<file path="config.mk">
export PLATFORM = asap7
export DESIGN_NAME = lcm_reg_wr_ctl_flat
export DESIGN_NICKNAME = d
export VERILOG_FILES = /design/src/rtl/lcm_reg_wr_ctl_if.sv /design/src/rtl/lcm_reg_wr_ctl.sv /design/src/flat_wrapper.sv
export SDC_FILE = /design/constraint.sdc
export NUM_CORES = 1
export LEC_CHECK = 0
export BUFFER_PORTS_ARGS = -buffer_cell BUFx2_ASAP7_75t_R
export CORE_ASPECT_RATIO = 0.7
export CORE_MARGIN = 1
export CORE_UTILIZATION = 49
export CORNER = WC
export CTS_CLUSTER_DIAMETER = 10
export DETAILED_ROUTE_END_ITERATION = 10
export PLACE_DENSITY_LB_ADDON = 0.2
export SLEW_MARGIN = 20
export SYNTH_ARGS = -nofsm -noshare
export SYNTH_HDL_FRONTEND = slang
export SYNTH_SLANG_ARGS = --single-unit
</file>
<file path="constraint.sdc">
# times in ps, capacitances in fF
create_clock -name clk -period 440 [get_ports clk]
set_input_delay 88 -clock clk [delete_from_list [all_inputs] [get_ports clk]]
set_output_delay 88 -clock clk [all_outputs]
set_load 1 [all_outputs]
</file>
<file path="src/rtl/lcm_reg_wr_ctl_if.sv">
// Register-write bus carrying an index and a write value every clock.
// The master drives an index of 0 in any cycle that has no write.
interface lcm_reg_wr_ctl_if #(
   parameter int DATA_W = 64
) ();
   logic [7:0]        wr_reg_n;
   logic [DATA_W-1:0] wr_reg_n_value;

   modport master (output wr_reg_n, output wr_reg_n_value);
   modport slave  (input  wr_reg_n, input  wr_reg_n_value);
endinterface

</file>
<file path="src/rtl/lcm_reg_wr_ctl.sv">
// LCM local configuration register write block: decodes index/value writes into
// registered configuration levels and one-cycle command strobes.
module lcm_reg_wr_ctl #(
   parameter int ADDR_W = 11,
   parameter int DATA_W = 64
) (
   input  logic                clk,
   input  logic                rst_n,
   lcm_reg_wr_ctl_if.slave     wr,
   output logic                lcm2ssm_reset,
   output logic                lcm2ssm_rd,
   output logic [ADDR_W-1:0]   lcm2ssm_addr,
   output logic [7:0]          protocol_type,
   output logic                pgm_config_reset,
   output logic [DATA_W-1:0]   sent_start_time_n_reg_o,
   output logic [DATA_W-1:0]   sent_rate_n_reg_o,
   output logic                sent_start,
   output logic                sent_model,
   output logic [DATA_W-1:0]   sent_time_reg_o,
   output logic [DATA_W-1:0]   sent_num_reg_o,
   output logic                mux2port_0_rd
);

   localparam logic [7:0] IDX_SSM_RESET  = 8'd1;
   localparam logic [7:0] IDX_SSM_READ   = 8'd2;
   localparam logic [7:0] IDX_PROTOCOL   = 8'd3;
   localparam logic [7:0] IDX_PGM_RESET  = 8'd4;
   localparam logic [7:0] IDX_START_TIME = 8'd5;
   localparam logic [7:0] IDX_RATE       = 8'd6;
   localparam logic [7:0] IDX_START      = 8'd7;
   localparam logic [7:0] IDX_MODEL      = 8'd8;
   localparam logic [7:0] IDX_TIME       = 8'd9;
   localparam logic [7:0] IDX_NUM        = 8'd10;
   localparam logic [7:0] IDX_MUX_READ   = 8'd11;

   always_ff @(posedge clk) begin
      if (!rst_n) begin
         lcm2ssm_reset           <= 1'b0;
         lcm2ssm_rd              <= 1'b0;
         lcm2ssm_addr            <= '0;
         protocol_type           <= '0;
         pgm_config_reset        <= 1'b0;
         sent_start_time_n_reg_o <= '0;
         sent_rate_n_reg_o       <= '0;
         sent_start              <= 1'b0;
         sent_model              <= 1'b0;
         sent_time_reg_o         <= '0;
         sent_num_reg_o          <= '0;
         mux2port_0_rd           <= 1'b0;
      end else begin
         // NOTE: strobes default low here so a later case arm can raise them for exactly one cycle.
         lcm2ssm_rd    <= 1'b0;
         mux2port_0_rd <= 1'b0;
         // NOTE: plain case (not unique) so an X index matches no arm and falls to default as "no write".
         case (wr.wr_reg_n)
            IDX_SSM_RESET:  lcm2ssm_reset <= wr.wr_reg_n_value[0];
            IDX_SSM_READ: begin
               lcm2ssm_addr <= wr.wr_reg_n_value[ADDR_W-1:0];
               lcm2ssm_rd   <= 1'b1;
            end
            IDX_PROTOCOL:   protocol_type           <= wr.wr_reg_n_value[7:0];
            IDX_PGM_RESET:  pgm_config_reset        <= wr.wr_reg_n_value[0];
            IDX_START_TIME: sent_start_time_n_reg_o <= wr.wr_reg_n_value;
            IDX_RATE:       sent_rate_n_reg_o       <= wr.wr_reg_n_value;
            IDX_START:      sent_start              <= wr.wr_reg_n_value[0];
            IDX_MODEL:      sent_model              <= wr.wr_reg_n_value[0];
            IDX_TIME:       sent_time_reg_o         <= wr.wr_reg_n_value;
            IDX_NUM:        sent_num_reg_o          <= wr.wr_reg_n_value;
            IDX_MUX_READ:   mux2port_0_rd           <= 1'b1;
            default: ;
         endcase
      end
   end

endmodule

</file>
<file path="src/flat_wrapper.sv">
// flat-port wrapper written by rule: the top's interface ports become plain ports
module lcm_reg_wr_ctl_flat 
#(
   parameter int ADDR_W = 11,
   parameter int DATA_W = 64
)
  (clk, rst_n, lcm2ssm_reset, lcm2ssm_rd, lcm2ssm_addr, protocol_type, pgm_config_reset, sent_start_time_n_reg_o, sent_rate_n_reg_o, sent_start, sent_model, sent_time_reg_o, sent_num_reg_o, mux2port_0_rd, wr_wr_reg_n, wr_wr_reg_n_value);
  lcm_reg_wr_ctl_if #(.DATA_W(DATA_W)) wr_i ();
  input  logic clk;
  input  logic rst_n;
  output logic lcm2ssm_reset;
  output logic lcm2ssm_rd;
  output logic [ADDR_W-1:0] lcm2ssm_addr;
  output logic [7:0] protocol_type;
  output logic pgm_config_reset;
  output logic [DATA_W-1:0] sent_start_time_n_reg_o;
  output logic [DATA_W-1:0] sent_rate_n_reg_o;
  output logic sent_start;
  output logic sent_model;
  output logic [DATA_W-1:0] sent_time_reg_o;
  output logic [DATA_W-1:0] sent_num_reg_o;
  output logic mux2port_0_rd;
  input wire logic [$bits(wr_i.wr_reg_n)-1:0] wr_wr_reg_n;
  input wire logic [$bits(wr_i.wr_reg_n_value)-1:0] wr_wr_reg_n_value;
  assign wr_i.wr_reg_n = wr_wr_reg_n;
  assign wr_i.wr_reg_n_value = wr_wr_reg_n_value;
  lcm_reg_wr_ctl #(.ADDR_W(ADDR_W), .DATA_W(DATA_W)) u_core (.clk(clk), .rst_n(rst_n), .wr(wr_i), .lcm2ssm_reset(lcm2ssm_reset), .lcm2ssm_rd(lcm2ssm_rd), .lcm2ssm_addr(lcm2ssm_addr), .protocol_type(protocol_type), .pgm_config_reset(pgm_config_reset), .sent_start_time_n_reg_o(sent_start_time_n_reg_o), .sent_rate_n_reg_o(sent_rate_n_reg_o), .sent_start(sent_start), .sent_model(sent_model), .sent_time_reg_o(sent_time_reg_o), .sent_num_reg_o(sent_num_reg_o), .mux2port_0_rd(mux2port_0_rd));
endmodule
</file>
---- Word level (Yosys, flattened, before mapping) ----
Index checks and enable logic that the tools add are counted.
cells by class
  magnitude comparators ................... 0
  multipliers ............................. 0
  mux-type cells .......................... 2
  eq/ne operators ......................... 11
  bitwise logic cells ..................... 0
  div/mod/pow operators ................... 0
  reduce and logical (&&, ||, !) cells .... 0
  add/subtract/negate cells ............... 0
  shift-type cells ........................ 0
operators by type and width
  operator            count
  $eq 8x3->1 const B  4
  $eq 8x4->1 const B  4
  $eq 8x2->1 const B  2
  $eq 8x1->1 const B  1
  $mux 1              2
storage, ports and cells
  memories kept ........................... 0
  bits of input ports ..................... 74
  bits in registers ....................... 281
  output and inout port bits .............. 281
  bits in read-only memories .............. 0
  bits in latches ......................... 0
  logic and storage cells ................. 25
  RAM bits ................................ 0

---- Logic depth before layout (Yosys ltp) ----
Gate-level depths: netlist (run 1).
  word-level depth ........................ 2
  depth in mapped cells ................... 8
  gate-level depth less buffers ........... 4

---- Worst setup path after synthesis (run 1) ----
No wires, ideal clock.
  path kind ............................... input-to-reg
  start ................................... input wr_wr_reg_n[5]
  end ..................................... register u_core.sent_time_reg_o[57]
  arrival time ............................ 444.2 ps
  library setup time ...................... 27.3 ps
  setup slack ............................. -31.5 ps
  path buffers ............................ 4
  cell stages on the path ................. 8
  data required time ...................... 412.7 ps
  path through ............................ OR4x1 -> BUFx3 -> OR5x1 -> BUFx6f -> BUFx6f -> NAND2x1 -> OA211x2 -> BUFx3
on the way
  cells in the longest elaborated chain, start to end .. 1
ends and longest elaborated chain
  item                    RTL line              text
  start: declaration      flat_wrapper.sv:23    input wire logic [$bits(wr_i.wr_reg_n)-1:0] wr_wr_reg_n;
  $eq 8x4->1              lcm_reg_wr_ctl.sv:55  case (wr.wr_reg_n)
  end signal: assignment  lcm_reg_wr_ctl.sv:67  IDX_TIME: sent_time_reg_o <= wr.wr_reg_n_value;
  end: declaration        lcm_reg_wr_ctl.sv:19  output logic [DATA_W-1:0] sent_time_reg_o,
No other way between the ends.
A chain may end at the register's enable or synchronous reset.

---- Worst setup path in the final report (run 1) ----
  start ................................... input wr_wr_reg_n[6]
  end ..................................... register u_core.sent_start_time_n_reg_o[14]
on the way
  cells in the longest elaborated chain, start to end .. 1
ends and longest elaborated chain
  item                    RTL line              text
  $eq 8x3->1              lcm_reg_wr_ctl.sv:55
  end signal: assignment  lcm_reg_wr_ctl.sv:63  IDX_START_TIME: sent_start_time_n_reg_o <= wr.wr_reg_n_value;
  end: declaration        lcm_reg_wr_ctl.sv:15  output logic [DATA_W-1:0] sent_start_time_n_reg_o,
No other way between the ends.

==> key figures, run 1 <==
Placement
  – GPL Wtd Cong: roughly 0.56
  – Port bufs: between 300 and 400
  – Placed Area: roughly 190 µm²
  – Setup WS pre-CTS: -51.1 ps
  – Cell count after placement: 1657
  – Post-DP HPWL: approximately 2800 µm

Route
  – Vias: around 12000
  – Drc violations: 0
  – DR vias/cell: between 6 and 7
  – Drt wl/cell: roughly 2.3 µm
  – ANT nets after route: 0
  – Routed wire length: roughly 3800 µm
  – Initial DRC Count: 323
  – 1st-pass router iterations: 4

Timing
  – Final setup fails: 0
  – Final period util: 85.9%
  – Fin crit period: between 300 and 400 ps
  – F_max: approximately 2600 MHz
  – Clk_skew: 0 ps
  – Rel. slew slack: 49.6%
  – Slew of the pin with the lowest slew margin: around 160 ps
  – Final hold vios: 0
  – Unrepaired setup endpoints after global routing: no
  – Setup TNS: 0 ps
  – Fin. max-slew vios: 0
  – Final worst slack: 62.2 ps

Critical path
  – Critical Path End: u_core.sent_start_time_n_reg_o[14]
  – WS Path Type: in -> reg
  – Worst Path Max Fanout: 42
  – Worst reg2reg startpoint: u_core.sent_time_reg_o[60]
  – Worst R2R Setup Slack: 262 ps
  – Reg-to-reg endpoint: u_core.sent_time_reg_o[60]
  – Worst Setup SP: wr_wr_reg_n[6]
  – Worst EP arrival: roughly 470 ps
  – Setup crit end kind: flop
  – Critical Path Start Type: input pin
  – CP Data Required Time: about 530 ps
  – R2R depth: 2

Yosys
  – Syn Std Cell Area: 185 µm²
  – Top cell type's share of synthesized area: 44.3%
  – Adder-Cell Fraction of Synth Area: 0%
  – Simple-Gate Fraction of Synth Area: between 10% and 20%
  – Post-synth ARST share: 0%
  – Predominant post-synthesis flop cell: DFFHQNx1
  – Yosys reg bits: around 280
  – Largest family of logic cells by synthesized area: buffers and inverters
  – Netlist cell types: 19
  – Ys Warns: 1
  – Most numerous cell in the Yosys netlist: INVx1
  – Compound-Gate Fraction of Synth Area: between 10% and 20%
  – Area contributors post-synth: DFFHQNx1 44%, OA211x2 17%, NAND2x1 10%
  – Seq/Total Area, Yosys: around 44%
  – Mapped Nets: ~1600
  – Xor and xnor area share after synthesis: 0%
  – Most frequent cells after synthesis: 286 x INVx1, 281 x DFFHQNx1, 277 x OA211x2, 215 x NAND2x1, 206 x BUFx2
  – Largest area contributor in the netlist: DFFHQNx1
  – Synth Area per Inst: roughly 0.12 µm²
  – Mapped Cells: roughly 1500

Clock tree
  – Clock latency on the worst-skew pair: roughly 120 ps
  – Post-CTS setup buffer count: 0
  – # resized after CTS: 0
  – Clock Tree Root: BUFx8
  – CTS buffer count: 16
  – Clock sinks: 281
  – CTS tree: built
  – Max Root-Sink Buffers: 3
  – CTS Hold Buffers Added: 0
  – Clock transition at the registers of the reported paths: 25 ps
  – H-Tree Depth: 1

Power and ir drop
  – Switching power: 0.225 mW
  – Clk pwr share: approximately two fifths
  – Sw Share: between 20% and 30%
  – Comb power frac: under 10%
  – Reg power frac: between 50% and 60%
  – Pwr Density: 5410 nW/µm²
  – Tot Pwr: about 1.1 mW
  – VDD IR-drop max: around 2800 µV
  – P_leak: roughly 3200 nW
  – P_int: 0.831 mW

Flow run
  – Max capacitance violation total: 0

GRT
  – Total gr overflow: 0
  – Number of global-route vias before repair: roughly 11000
  – GRT Overall Usage: under 10%
  – Pin count of the biggest net entering global routing: 84
  – First-pass GRT wire length: between 5000 and 6000 µm

Status
  – Status: completed

Cells and area
  – Fin nets: 1631
  – Final Cell Area: around 200 µm²
  – Layout cell share with drive strength beyond 1: just over 50%
  – Synth-to-Final Area Change: 5.93%
  – Ant. Diodes: 0
  – Final cell count without fillers: ~1700

Die
  – Core region area: about 370 µm²
  – Chip width: 25.2 µm
  – Starting Density: between 50 and 60%
  – Row count: slightly below 60
  – Die ar.: around 460 µm²
  – Die Ht: about 18 µm
  – I/O pin total: roughly 360

Hold path
  – Type of the worst min-delay path: in -> reg
[layout make-up]
class	instances	area [µm²]
clock inverter	1	0.321
fill	1917	173
tap	118	3.44
inverter	287	12.6
sequential	281	81.9
timing repair buffer	394	30.7
multi-input combinational	577	61.0
clock buffer	25	5.90
[metrics by stage]
stage               util [%]  hold WS [ps]
finish                  53.1          21.5
global route            53.1          13.5
CTS                     53.1          17.0
detailed placement      51.4          99.8
global placement        51.4          98.3
floorplan                  -          94.8
[critical path, stage by stage]
cell	delay, ps
BUFx2	23
OR4x1	90
OR5x1	104
BUFx6f	56
NAND2x1	36
OA211x2	44
[placed cells by master, fill, tap and decap left out, drive strengths merged]
cell type  instances
AND2               1
AND3               2
AO21               1
BUF              419
CKINVDC            1
DFFHQN           281
INV              287
NAND2            215
NOR2               2
OA211            277
OAI21              1
OR2               64
OR3                2
OR4                5
OR5                7
[how the worst min path moves through the flow]
stage	to	startpoint	depth (start not counted)
3_3_place_gp	u_core.pgm_config_reset	u_core.pgm_config_reset	2
5_1_grt	u_core.sent_start_time_n_reg_o[56]	wr_wr_reg_n_value[56]	2
4_1_cts	u_core.lcm2ssm_rd	wr_wr_reg_n[3]	3
6_report	u_core.sent_rate_n_reg_o[47]	wr_wr_reg_n_value[47]	2
3_5_place_dp	u_core.pgm_config_reset	u_core.pgm_config_reset	2
2_1_floorplan	u_core.pgm_config_reset	u_core.pgm_config_reset	2
[state kept, by name (all words and copies together) (netlist names)]
register                        cells
u_core.lcm2ssm_addr                11
u_core.protocol_type                8
u_core.mux2port_0_rd                1
u_core.pgm_config_reset             1
u_core.sent_start                   1
u_core.lcm2ssm_rd                   1
u_core.sent_start_time_n_reg_o     64
u_core.sent_num_reg_o              64
u_core.sent_rate_n_reg_o           64
u_core.lcm2ssm_reset                1
u_core.sent_time_reg_o             64
u_core.sent_model                   1
[power groups by stage]
stage | registers [mW] | logic, mW | clock network [mW]
after global routing | 0.602 | 0.0435 | 0.439
after CTS | 0.603 | 0.0413 | 0.421
after detailed placement | 0.623 | 0.0412 | 0
after floorplan | 0.623 | 0.0235 | 0
final | 0.602 | 0.0411 | 0.416
after global placement | 0.623 | 0.0410 | 0
[logic make-up (layout without fill, tap and decap cells)]
family,after synthesis,after routing
buffers and inverters,656,707
flip-flops,281,281
AO/OA/AOI/OAI,279,279
AND/OR/NAND/NOR,298,298
[routing by layer]
layer	part of all wire (%)	track usage [%]	wire length, µm	vias up
M7	0	0	0	-
M6	0	0	0	0
M5	5.7	3.22	218	0
M4	11	4.01	422	248
M3	42	16.6	1590	710
M2	41	23.6	1570	6210
M1	-	-	-	4569
Note: power is estimated with default switching activity, not from simulation.
==> inputs of run 2 (changes only) <==
==> constraint.sdc (replaced) <==
# times in ps, capacitances in fF
create_clock -name clk -period 440 [get_ports clk]
set_input_delay 88 -clock clk [delete_from_list [all_inputs] [get_ports clk]]
set_output_delay 88 -clock clk [all_outputs]
set_load 10 [all_outputs]
==> run 2 against run 1 <==
Net effect: worst setup slack worse by 18 ps; design area is 1.1% higher; fmax shrank 4.5%; routed wire length grew 1.7%; critical path depth fell by 4; critical endpoint is now sent_time_reg_o[27]; clock-buffer cell count did not move; largest cell class unchanged; register-to-register slack lost 6 ps; global-route usage rose by 0.28 points; total power grew 3.8%; clock skew stayed put; combinational power is 23% higher; utilization up 0.58 points.
==> key figures, run 2 (synthesized netlist as in run 1, its figures left out) <==
Clock tree
  – # resized after CTS: 0 (unchanged)
  – H-Tree Depth: 1 (unchanged)
  – CTS buffer count: 16 (unchanged)
  – CTS Hold Buffers Added: 0 (unchanged)
  – Clock sinks: 281 (unchanged)
  – CTS tree: built (unchanged)
  – Clock transition at the registers of the reported paths: 26 ps (was 25 ps)
  – Clock latency on the worst-skew pair: 118 ps (was 120 ps)
  – Clock Tree Root: BUFx8 (unchanged)
  – Post-CTS setup buffer count: 0 (unchanged)
  – Max Root-Sink Buffers: 3 (unchanged)

Die
  – Row count: 59 (unchanged)
  – Die Ht: 18.3 µm (unchanged)
  – Core region area: 369 µm² (unchanged)
  – Die ar.: 460 µm² (unchanged)
  – I/O pin total: 355 (unchanged)
  – Chip width: 25.2 µm (unchanged)
  – Starting Density: 50.1% (unchanged)

Power and ir drop
  – Pwr Density: 5550 nW/µm² (was 5410 nW/µm²)
  – VDD IR-drop max: 2770 µV (was 2790 µV)
  – P_leak: 3220 nW (was 3160 nW)
  – Tot Pwr: 1.10 mW (was 1.06 mW)

Route
  – Routed wire length: 3870 µm (was 3810 µm)
  – Vias: 11831 (was 11737)
  – Drt wl/cell: 2.28 µm (was 2.26 µm)
  – ANT nets after route: 0 (unchanged)
  – Drc violations: 0 (unchanged)
  – Initial DRC Count: 319 (was 323)
  – 1st-pass router iterations: 4 (unchanged)
  – DR vias/cell: 6.97 (about the same)

Cells and area
  – Fin nets: 1643 (was 1631)
  – Commonest non-fill, non-tap cell in the layout: BUFx2 (unchanged)
  – Final Cell Area: 198 µm² (was 196 µm²)
  – Ant. Diodes: 0 (unchanged)
  – Synth-to-Final Area Change: 7.09% (was 5.93%)
  – Final Util: 53.7% (was 53.1%)
  – Layout cell share with drive strength beyond 1: 51.5% (was 51.1%)
  – Commonest cells after routing, fill and taps aside: 368 x BUFx2, 286 x INVx1, 281 x DFFHQNx1, 277 x OA211x2, 179 x NAND2x1 (was 363 x BUFx2, 286 x INVx1, 281 x DFFHQNx1, 277 x OA211x2, 179 x NAND2x1)
  – Final cell count without fillers: 1697 (was 1683)

Timing
  – Slew of the pin with the lowest slew margin: 170 ps (was 161 ps)
  – Final period util: 89.9% (was 85.9%)
  – Setup TNS: 0 ps (unchanged)
  – Final worst slack: 44.6 ps (was 62.2 ps)
  – F_max: 2530 MHz (was 2650 MHz)
  – Clk_skew: 0 ps (unchanged)
  – Unrepaired setup endpoints after global routing: no (unchanged)
  – Final setup fails: 0 (unchanged)
  – Final hold vios: 0 (unchanged)
  – Fin crit period: 395 ps (was 378 ps)
  – Rel. slew slack: 46.9% (was 49.6%)
  – Fin. max-slew vios: 0 (unchanged)
  – Hold Slack: 21.5 ps (about the same)

Critical path
  – R2R depth: 2 (unchanged)
  – WS Path Type: reg -> out (was in -> reg)
  – WP depth: 2 (was 6)
  – Worst EP arrival: 307 ps (was 472 ps)
  – Worst Path Max Fanout: 2 (was 42)
  – Crit path max-delay family: buffers and inverters (was simple AND/OR/NAND/NOR gates)
  – CP Data Required Time: 352 ps (was 534 ps)
  – Crit-path cells: INVx1, BUFx2 (was BUFx2, OR4x1, OR5x1, BUFx6f, NAND2x1, OA211x2)
  – Setup crit end kind: output pin (was flop)
  – Critical Path Start Type: flop (was input pin)
  – Worst path bufs/invs: 2 (unchanged)
  – Highest-delay cell along the critical path: DFFHQNx1 (was OR5x1)
  – CP peak stage delay: 93 ps (was 104 ps)

GRT
  – Total gr overflow: 0 (unchanged)
  – M2 Use GR: 23.6% (about the same)
  – GR Layer Usage M4: 3.98% (was 4.01%)
  – GRT Overall Usage: 9.85% (was 9.57%)
  – M3 global-route usage: 17.5% (was 16.6%)
  – First-pass GRT wire length: 5960 µm (was 5820 µm)
  – Pin count of the biggest net entering global routing: 86 (was 84)
  – GRT busiest layer: M2 (unchanged)
  – Number of global-route vias before repair: 10983 (was 10667)

Hold path
  – Type of the worst min-delay path: in -> reg (unchanged)
  – Hold depth: 2 (unchanged)

Status
  – Status: completed (unchanged)

Placement
  – Cell count after placement: 1669 (was 1657)
  – Placed Area: 191 µm² (was 190 µm²)
  – Setup WS pre-CTS: -42.0 ps (was -51.1 ps)
  – Port bufs: 354 (unchanged)
  – GPL Wtd Cong: 0.561 (was 0.558)
  – Post-DP HPWL: 2840 µm (was 2760 µm)

Flow run
  – Max capacitance violation total: 0 (unchanged)
-- run 2: changes by cell type in the layout (fill, tap and decap cells not counted), sizes merged --
cell | previous run | this run
INV | 287 | 289
BUF | 419 | 431
-- run 2: where the power goes --
group          switching (mW)  internal (mW)
combinational          0.0324         0.0156
sequential            0.00158          0.600
clock                   0.204          0.243
total                   0.238          0.858
-- run 2: worst paths after layout --
kind                             endpoint                  startpoint  slack [ps]
max                   sent_time_reg_o[27]  u_core.sent_time_reg_o[27]          45
min          u_core.sent_rate_n_reg_o[61]       wr_wr_reg_n_value[61]          21
max reg2reg    u_core.sent_time_reg_o[32]  u_core.sent_time_reg_o[32]         256
min reg2reg       u_core.pgm_config_reset     u_core.pgm_config_reset         101
-- run 2: layer usage --
metal	routed length, µm	part of all wire [%]
M7	0	0
M6	0	0
M5	249	6.4
M4	388	10
M3	1640	42
M2	1590	41
-- run 2: worst reg2reg max path, stage by stage, from the launching register on --
cell	delay [ps]
DFFHQNx1	100
NAND2x2	27
OA211x2	41
-- run 2: cell type report --
| cell class | instances | area (µm²) |
|---|---|---|
| clock buffer | 25 | 6.49 |
| clock inverter | 3 | 0.467 |
| fill | 1916 | 171 |
| inverter | 287 | 12.6 |
| multi-input combinational | 577 | 61.0 |
| sequential | 281 | 81.9 |
| tap | 118 | 3.44 |
| timing repair buffer | 406 | 32.1 |
